### config.mk
export PLATFORM = asap7
export DESIGN_NAME = intersection_arbiter
export DESIGN_NICKNAME = d
export VERILOG_FILES = /design/src/rtl/intersection_arbiter_pkg.sv /design/src/rtl/intersection_arbiter_rr_pick4.sv /design/src/rtl/intersection_arbiter.sv
export SDC_FILE = /design/constraint.sdc
export NUM_CORES = 1
export LEC_CHECK = 0
export BUFFER_PORTS_ARGS = -buffer_cell BUFx2_ASAP7_75t_R
export CAP_MARGIN = 30
export CORE_ASPECT_RATIO = 0.5
export CORE_MARGIN = 1
export CORE_UTILIZATION = 52
export CORNER = TC
export DETAILED_ROUTE_END_ITERATION = 10
export PLACE_DENSITY = 0.87
export SLEW_MARGIN = 5
export SYNTH_ARGS = -nofsm -noshare
export SYNTH_HDL_FRONTEND = slang
export SYNTH_SLANG_ARGS = --single-unit
### constraint.sdc
# times in ps, capacitances in fF
create_clock -name clk -period 260 [get_ports clk]
set_input_delay 26 -clock clk [delete_from_list [all_inputs] [get_ports clk]]
set_output_delay 26 -clock clk [all_outputs]
set_load 1 [all_outputs]
### src/rtl/intersection_arbiter_pkg.sv
// Shared types and constants for the intersection arbiter.
package intersection_arbiter_pkg;

    // Lamp encodings {red,yellow,green}
    localparam logic [2:0] LAMP_RED = 3'b100;
    localparam logic [2:0] LAMP_YEL = 3'b010;
    localparam logic [2:0] LAMP_GRN = 3'b001;

    // Approach indices, matching req bit positions
    localparam logic [1:0] DIR_N = 2'd0;
    localparam logic [1:0] DIR_S = 2'd1;
    localparam logic [1:0] DIR_E = 2'd2;
    localparam logic [1:0] DIR_W = 2'd3;

    typedef enum logic [1:0] {
        ST_IDLE    = 2'd0,
        ST_GREEN   = 2'd1,
        ST_YELLOW  = 2'd2,
        ST_ALL_RED = 2'd3
    } state_t;

    // Lamp value for approach d given the phase and the served approach
    function automatic logic [2:0] lamp_for(input state_t st, input logic [1:0] cur,
                                            input logic [1:0] d);
        logic [2:0] lamp;
        lamp = LAMP_RED;
        if (cur == d) begin
            if (st == ST_GREEN) begin
                lamp = LAMP_GRN;
            end else if (st == ST_YELLOW) begin
                lamp = LAMP_YEL;
            end
        end
        return lamp;
    endfunction

endpackage

### src/rtl/intersection_arbiter_rr_pick4.sv
// Combinational 4-way round-robin picker: first set req bit after ptr.
module rr_pick4 (
    input  logic [3:0] req,
    input  logic [1:0] ptr,
    output logic [1:0] winner,
    output logic       valid
);

    logic [1:0] idx;

    // Scan ptr+1, ptr+2, ptr+3, ptr (mod 4) and keep the first hit
    always_comb begin
        winner = 2'd0;
        valid  = 1'b0;
        idx    = 2'd0;
        for (int i = 1; i <= 4; i++) begin
            idx = ptr + 2'(i);
            if (!valid && req[idx]) begin
                valid  = 1'b1;
                winner = idx;
            end
        end
    end

endmodule

### src/rtl/intersection_arbiter.sv
// Four-approach intersection scheduler: round-robin greens sized by density,
// gap-out, and emergency preemption; drives the per-approach lamps.
module intersection_arbiter
    import intersection_arbiter_pkg::*;
#(
    parameter int unsigned BASE_GREEN  = 4,
    parameter int unsigned YELLOW_CYC  = 4,
    parameter int unsigned ALL_RED_CYC = 2,
    parameter int unsigned CNT_W       = 6
) (
    input  logic       clk,
    input  logic       rst_a,
    input  logic [3:0] req,
    input  logic [1:0] traffic_n,
    input  logic [1:0] traffic_s,
    input  logic [1:0] traffic_e,
    input  logic [1:0] traffic_w,
    input  logic       emerg_req,
    input  logic [1:0] emerg_dir,
    output logic [2:0] n_lights,
    output logic [2:0] s_lights,
    output logic [2:0] e_lights,
    output logic [2:0] w_lights,
    output logic [3:0] grant,
    output logic       emerg_ack
);

    state_t           state, nxt_state;
    logic [1:0]       cur, nxt_cur;
    logic [1:0]       rr_ptr, nxt_ptr;
    logic             emerg_mode, nxt_emerg;
    logic [CNT_W-1:0] timer, nxt_timer;
    logic [CNT_W-1:0] gcnt, nxt_gcnt;

    logic [2:0]       nxt_n, nxt_s, nxt_e, nxt_w;
    logic [3:0]       nxt_grant;
    logic             nxt_ack;

    logic [1:0]       pick_winner;
    logic             pick_valid;
    logic [1:0]       win_dens;
    logic [CNT_W-1:0] green_load;
    logic [3:0]       cur_oh;
    logic             gap_out;
    logic             arb;

    rr_pick4 u_pick (
        .req    (req),
        .ptr    (rr_ptr),
        .winner (pick_winner),
        .valid  (pick_valid)
    );

    // Density of the round-robin winner, sampled in the arbitration cycle
    always_comb begin
        win_dens = traffic_n;
        case (pick_winner)
            DIR_N:   win_dens = traffic_n;
            DIR_S:   win_dens = traffic_s;
            DIR_E:   win_dens = traffic_e;
            DIR_W:   win_dens = traffic_w;
            default: win_dens = traffic_n;
        endcase
    end

    assign green_load = CNT_W'(BASE_GREEN * ({30'd0, win_dens} + 32'd1) - 32'd1);
    assign cur_oh     = 4'(1) << cur;
    // Current approach empty, minimum green served, and someone else waiting
    assign gap_out    = !req[cur] && (gcnt >= CNT_W'(BASE_GREEN - 1)) && (|(req & ~cur_oh));

    // Next-state, arbitration and registered-output decode
    always_comb begin
        nxt_state = state;
        nxt_cur   = cur;
        nxt_ptr   = rr_ptr;
        nxt_emerg = emerg_mode;
        nxt_timer = timer;
        nxt_gcnt  = gcnt;
        arb       = 1'b0;

        case (state)
            ST_IDLE: begin
                arb = 1'b1;
            end
            ST_GREEN: begin
                if (emerg_mode) begin
                    if (!(emerg_req && emerg_dir == cur)) begin
                        nxt_state = ST_YELLOW;
                        nxt_timer = CNT_W'(YELLOW_CYC - 1);
                    end
                end else begin
                    nxt_timer = timer - CNT_W'(1);
                    nxt_gcnt  = gcnt + CNT_W'(1);
                    if (emerg_req && emerg_dir == cur) begin
                        nxt_emerg = 1'b1;
                    end else if (emerg_req || timer == '0 || gap_out) begin
                        nxt_state = ST_YELLOW;
                        nxt_timer = CNT_W'(YELLOW_CYC - 1);
                    end
                end
            end
            ST_YELLOW: begin
                if (timer == '0) begin
                    nxt_state = ST_ALL_RED;
                    nxt_timer = CNT_W'(ALL_RED_CYC - 1);
                end else begin
                    nxt_timer = timer - CNT_W'(1);
                end
            end
            ST_ALL_RED: begin
                if (timer == '0) begin
                    nxt_emerg = 1'b0;
                    arb       = 1'b1;
                end else begin
                    nxt_timer = timer - CNT_W'(1);
                end
            end
            default: begin
                nxt_state = ST_IDLE;
            end
        endcase

        if (arb) begin
            nxt_gcnt = '0;
            if (emerg_req) begin
                nxt_state = ST_GREEN;
                nxt_cur   = emerg_dir;
                nxt_emerg = 1'b1;
                nxt_timer = '0;
            end else if (pick_valid) begin
                nxt_state = ST_GREEN;
                nxt_cur   = pick_winner;
                nxt_ptr   = pick_winner;
                nxt_emerg = 1'b0;
                nxt_timer = green_load;
            end else begin
                nxt_state = ST_IDLE;
                nxt_emerg = 1'b0;
                nxt_timer = '0;
            end
        end

        nxt_n     = lamp_for(nxt_state, nxt_cur, DIR_N);
        nxt_s     = lamp_for(nxt_state, nxt_cur, DIR_S);
        nxt_e     = lamp_for(nxt_state, nxt_cur, DIR_E);
        nxt_w     = lamp_for(nxt_state, nxt_cur, DIR_W);
        nxt_grant = (nxt_state == ST_GREEN || nxt_state == ST_YELLOW) ? (4'(1) << nxt_cur) : 4'd0;
        nxt_ack   = (nxt_state == ST_GREEN) && nxt_emerg;
    end

    // State and output registers; reset forces all-red immediately
    always_ff @(posedge clk) begin
        if (!rst_a) begin
            state      <= ST_IDLE;
            cur        <= DIR_N;
            rr_ptr     <= DIR_W;
            emerg_mode <= 1'b0;
            timer      <= '0;
            gcnt       <= '0;
            n_lights   <= LAMP_RED;
            s_lights   <= LAMP_RED;
            e_lights   <= LAMP_RED;
            w_lights   <= LAMP_RED;
            grant      <= 4'd0;
            emerg_ack  <= 1'b0;
        end else begin
            state      <= nxt_state;
            cur        <= nxt_cur;
            rr_ptr     <= nxt_ptr;
            emerg_mode <= nxt_emerg;
            timer      <= nxt_timer;
            gcnt       <= nxt_gcnt;
            n_lights   <= nxt_n;
            s_lights   <= nxt_s;
            e_lights   <= nxt_e;
            w_lights   <= nxt_w;
            grant      <= nxt_grant;
            emerg_ack  <= nxt_ack;
        end
    end

endmodule

=== Word level (Yosys, flattened, before mapping) ===
Index checks and enable logic that the tools add are counted.

* Register bits: 36
* Bits of input ports: 17

* Reduce and logical (&&, ||, !) cells: 29
* Bitwise operators: 5
* Equal/unequal tests: 14
* Order comparisons: 6
* Shifts and indexed selects: 2
* Muxes and demuxes: 51
* $add $sub $neg: 7

{| class="wikitable"
|+ Operators by type and width
! cell !! number
|-
| $mux W6 || 9
|-
| $mux W2 || 13
|-
| $pmux W6 S3 || 1
|-
| $mux W1 || 17
|-
| $lt A2 B3 Y1 const B || 5
|-
| $eq A2 B2 Y1 const B || 7
|-
| $reduce_and A2 Y1 || 6
|-
| $bmux W1 S2 || 5
|-
| $eq A2 B1 Y1 const B || 4
|-
| $pmux W2 S4 || 1
|-
| $shl A1 B2 Y4 const A || 2
|-
| $logic_and A1 B1 Y1 || 7
|-
| $add A6 B1 Y6 const B || 1
|-
| $ge A6 B2 Y1 const B || 1
|-
| $logic_not A2 Y1 || 3
|-
| $logic_not A6 Y1 || 1
|-
| $mux W3 || 2
|-
| $reduce_and A3 Y1 || 2
|-
| $sub A5 B1 Y6 const B || 1
|-
| $sub A6 B1 Y6 const B || 1
|-
| $add A2 B2 Y2 const B || 2
|-
| $and A4 B4 Y4 || 1
|-
| $logic_not A1 Y1 || 4
|-
| $ne A4 B4 Y1 const B || 1
|-
| 12 further kinds || 17
|}

=== Longest topological paths before layout ===
* Depth after elaboration: 20
* Gate-level depth with buffers: 8

=== Modules after synthesis ===
From an unflattened synthesis, not the netlist that was laid out.

* Cells, all modules: 240
* Area total of the unflattened synthesis: 29.160 µm²

{| class="wikitable"
|+ By module, submodules not included
! module !! area each (µm²) !! sequential area each (µm²) !! cells an instance !! instances
|-
| intersection_arbiter || 27.862 || 10.498 || 224 || 1
|-
| rr_pick4 || 1.298 || 0.000 || 16 || 1
|}

=== Worst setup path before layout ===
Ideal clock, no wire load.

* Kind: register to register
* Start: register timer[0]
* End: register timer[2]
* Cell stages (with the launch flop): 8
* Path slack: -37.1 ps
* Setup time: 20.0 ps
* Arrival time: 277.1 ps
* Path through: DFFHQNx1 -> AND3x1 -> BUFx6f -> AND4x2 -> OR2x6 -> AND3x4 -> OA211x2 -> OA31x2

* Longest elaborated chain between the ends: 8
* Elaborated cells between the ends (all ways): 17

{| class="wikitable"
|+ RTL lines
! element !! line !! source
|-
| start, declared || intersection_arbiter.sv:32 || <nowiki>logic [CNT_W-1:0] timer, nxt_timer;</nowiki>
|-
| start signal, assigned || intersection_arbiter.sv:171 || <nowiki>timer <= nxt_timer;</nowiki>
|-
| branches (longest 8 deep; another with $sub A6 B1 Y6) || n/a ||
|}

Parallel ways; which one is timed is not known. The select of a mux whose other input is x is not followed.
A chain may end at the register's enable or synchronous reset.

=== Worst setup path after layout ===
* Start: register cur[0]
* End: register e_lights[0]

* Longest elaborated chain between the ends: 13
* Elaborated cells between the ends (all ways): 25

{| class="wikitable"
|+ RTL lines
! element !! line !! source
|-
| start, declared || intersection_arbiter.sv:29 || <nowiki>logic [1:0] cur, nxt_cur;</nowiki>
|-
| start signal, assigned || intersection_arbiter.sv:168 || <nowiki>cur <= nxt_cur;</nowiki>
|-
| $bmux W1 S2 / $shl A1 B2 Y4 (equally long branches) || intersection_arbiter.sv:69, intersection_arbiter.sv:67 ||
|-
| $mux W1 (not written as such) / $not A4 Y4 (equally long branches) || intersection_arbiter.sv:69 || <nowiki>assign gap_out = !req[cur] && (gcnt >= CNT_W'(BASE_GREEN - 1)) && (|(req & ~cur_oh));</nowiki>
|-
| $logic_not A1 Y1 / $and A4 B4 Y4 (equally long branches) || intersection_arbiter.sv:69 ||
|-
| $logic_and A1 B1 Y1 / $reduce_or A4 Y1 (equally long branches) || intersection_arbiter.sv:69 ||
|-
| $logic_and A1 B1 Y1 || intersection_arbiter.sv:69 ||
|-
| $logic_or A1 B1 Y1 || intersection_arbiter.sv:96 || <nowiki>end else if (emerg_req || timer == '0 || gap_out) begin</nowiki>
|-
| $mux W2 || intersection_arbiter.sv:96 ||
|-
| $mux W2 || intersection_arbiter.sv:94 || <nowiki>if (emerg_req && emerg_dir == cur) begin</nowiki>
|-
| $mux W2 || intersection_arbiter.sv:86 || <nowiki>if (emerg_mode) begin</nowiki>
|-
| $pmux W2 S2 || intersection_arbiter.sv:81 || <nowiki>case (state)</nowiki>
|-
| $mux W2 || intersection_arbiter.sv:123 || <nowiki>if (arb) begin</nowiki>
|-
| $eq A2 B1 Y1 || intersection_arbiter_pkg.sv:28 || <nowiki>if (st == ST_GREEN) begin</nowiki>
|-
| $mux W3 || intersection_arbiter_pkg.sv:28 ||
|-
| end signal, assigned || intersection_arbiter.sv:175 || <nowiki>e_lights <= nxt_e;</nowiki>
|-
| end, declared || intersection_arbiter.sv:22 || <nowiki>output logic [2:0] e_lights,</nowiki>
|}

Several ways; a longest one is shown, not always the timed one. The select of a mux whose other input is x is not followed.

==> flow_metrics.env <==
export IMPL_synth_top_area_share_pct=35.2
export IMPL_seq_area_um2=10.5
export IMPL_h_tree_depth=2
export IMPL_cts_root_buf="BUFx4"
export IMPL_slew_violations=0
export IMPL_switching_share_pct=36.6
export IMPL_cp_required_ps=305
export IMPL_track_usage_pct=9.15
export IMPL_critPathMaxFanout=5
export IMPL_syn_area_um2=29.8
export IMPL_vdd_drop_max_v=0.0113
export IMPL_fin_nets=340
export IMPL_yosysUniqueCellTypes=43
export IMPL_vias_per_cell=7.19
export IMPL_fin_area_um2=40.5
export IMPL_multi_input_area_um2=17.2
export IMPL_netlist_instances=225
export IMPL_wl_um=772
export IMPL_dr_pass1_iters=4
export IMPL_clk_pin_slew_ps=26
export IMPL_synth_area_leader_cell="DFFHQNx1"
export IMPL_drtIter0Drc=103
export IMPL_fin_setup_tns_ps=-553
export IMPL_n_antenna_cell=0
export IMPL_cp_end_kind="register"
export IMPL_grt_pass1_wl_mm=1.08
export IMPL_gp_congestion=0.588
export IMPL_rsz0062_at_grt="yes"
export IMPL_fmax_ghz=3.43
export IMPL_syn_nets=242
export IMPL_syn_area_per_cell_um2=0.133
export IMPL_grt_pass1_vias=2401
export IMPL_ant_nets=0
export IMPL_clk_latency_ps=57
export IMPL_yosysSeqAreaShare_pct=35.2
export IMPL_max_cap_violations=0
export IMPL_finalCriticalPeriod_ps=291
export IMPL_crit_arrival_ps=336
export IMPL_synth_warnings=1
export IMPL_synthArstFlopShare_pct=0
export IMPL_dr_total_vias=2601
export IMPL_finish_utilization_pct=74.3
export IMPL_critPathKind="register to register"
export IMPL_hp_class="input port to register"
export IMPL_p_sw_uw=312
export IMPL_postCtsHoldBufs=0
export IMPL_die_h_um=7.36
export IMPL_start_util_pct=54.7
export IMPL_cts_sinks=36
export IMPL_dp_cells=336
export IMPL_p_comb_share_pct=57.3
export IMPL_cts_tree="built"
export IMPL_instances_no_fill=362
export IMPL_wl_m3_um=391
export IMPL_hpwlAfterDp_um=489
export IMPL_drc=0
export IMPL_power_internal_uw=541
export IMPL_ys_seq_elements=36
export IMPL_seqPwrFrac_pct=28.5
export IMPL_fin_crit_sh_pct=112
export IMPL_p_leak_nw=39.8
export IMPL_die_w_um=12.7
export IMPL_p_total_uw=854
export IMPL_setup_ws_ps=-31.3
export IMPL_synth_ff_type="DFFHQNx1"
export IMPL_num_fill_cells=217
export IMPL_design_die_area_um2=93.5
export IMPL_coreArea_um2=54.6
export IMPL_layout_commonest_cell="BUFx3"
export IMPL_p_clk_share_pct=14.3
export IMPL_overflow=0
export IMPL_grt_max_degree=21
export IMPL_cts_buffers=5
export IMPL_wl_per_cell_um=2.13
export IMPL_setup_viol=27
export IMPL_violations="setup timing"
export IMPL_preCtsSetupSlack_ps=-28.8
export IMPL_drive_gt1_share_pct=52.8
export IMPL_final_cell_mix="BUFx3, DFFHQNx1, BUFx2"
export IMPL_slew_headroom_pct=70.9
export IMPL_io_pin_count=34
export IMPL_placedInstanceArea_um2=37.0
export IMPL_clockBufferDepth=2
export IMPL_status="complete, but fails checks"
export IMPL_clock_skew_ps=4.68
export IMPL_wl_m2_um=246
export IMPL_holdWs_ps=12.1
export IMPL_synthTopCellsByArea="DFFHQNx1, AND3x1, INVx1"
export IMPL_num_rows=19
export IMPL_cp_start_kind="register"
export IMPL_wl_m4_um=113
export IMPL_port_buffers=33
export IMPL_tightestPinTransition_ps=93.0
export IMPL_powerDensity_mw_per_mm2=21100
export IMPL_area_growth_pct=35.9
export IMPL_finalHoldViolCount=0
cell type report:
type                    count  share of cell area [%]
multi-input cells         143                    42.6
flip-flops and latches     36                    25.9
repair buffers            101                    22.3
inverters                  36                    4.14
well taps                  38                    2.73
clock buffers               7                    2.05
clock inverters             1                   0.288
final timing paths:
path / start / to / slack, ps / cells after the start
setup / recovery: cur[0] / e_lights[0] / -31 / 7
hold / removal: emerg_req / emerg_mode / 12 / 2
hold reg to reg: gcnt[0] / gcnt[0] / 75 / 2
setup reg to reg: cur[0] / e_lights[0] / -31 / 7
synth_stat cells (all sizes together), types with 2 or more instances:
cell type	number
AND2	13
AND3	28
AND4	9
AO21	8
AO211	5
AO221	4
AO32	3
AOI211	4
AOI221	2
BUF	11
DFFHQN	36
INV	36
NAND2	9
NAND3	5
NOR2	10
OA21	5
OA211	3
OAI21	7
OAI22	3
OR2	3
OR3	7
OR4	2
XOR2	5
state kept, by name (all words and copies together) (netlist names):
| name | flops |
|---|---|
| state | 2 |
| n_lights | 3 |
| s_lights | 3 |
| cur | 2 |
| emerg_mode | 1 |
| timer | 6 |
| gcnt | 6 |
| e_lights | 3 |
| emerg_ack | 1 |
| rr_ptr | 2 |
| w_lights | 3 |
| grant | 4 |
worst max-delay path, stage by stage, from the launching register on:
cell and delay, ps:
DFFHQNx1 70, INVx1 26, AO211x2 34, AO221x1 40
BUFx3 24, AOI211x1 19, OAI22x1 28, AND3x2 35
power by group through the flow:
stage | combinational [mW] | sequential, mW | clock, mW
4_1_cts | 0.435 | 0.242 | 0.120
3_5_place_dp | 0.405 | 0.250 | 0
2_1_floorplan | 0.288 | 0.253 | 0
3_3_place_gp | 0.394 | 0.249 | 0
5_1_grt | 0.502 | 0.245 | 0.127
6_report | 0.489 | 0.243 | 0.122
per-layer routing:
| metal | up-vias | global-route usage (%) | share of wire, % |
|---|---|---|---|
| M7 | - | 0 | 0 |
| M6 | 0 | 0 | 0 |
| M5 | 0 | 2.64 | 2.7 |
| M4 | 30 | 3.09 | 15 |
| M3 | 235 | 20.8 | 51 |
| M2 | 1355 | 17.8 | 32 |
| M1 | 981 | - | - |
cells by family after synthesis:
kind of cell,Yosys count,synth area share [%]
flops,36,35.2
simple gates,86,28.4
buf+inv,47,9.63
xor+xnor,5,2.69
compound gates,51,24.0
what timing repair did:
item,4_1_cts,5_1_grt
setup buffers,7,10
pin swaps,18,17
setup endpoints to repair,26,27
gates resized for setup,9,10
gates cloned,1,0
(Power assumes the default switching activity.)
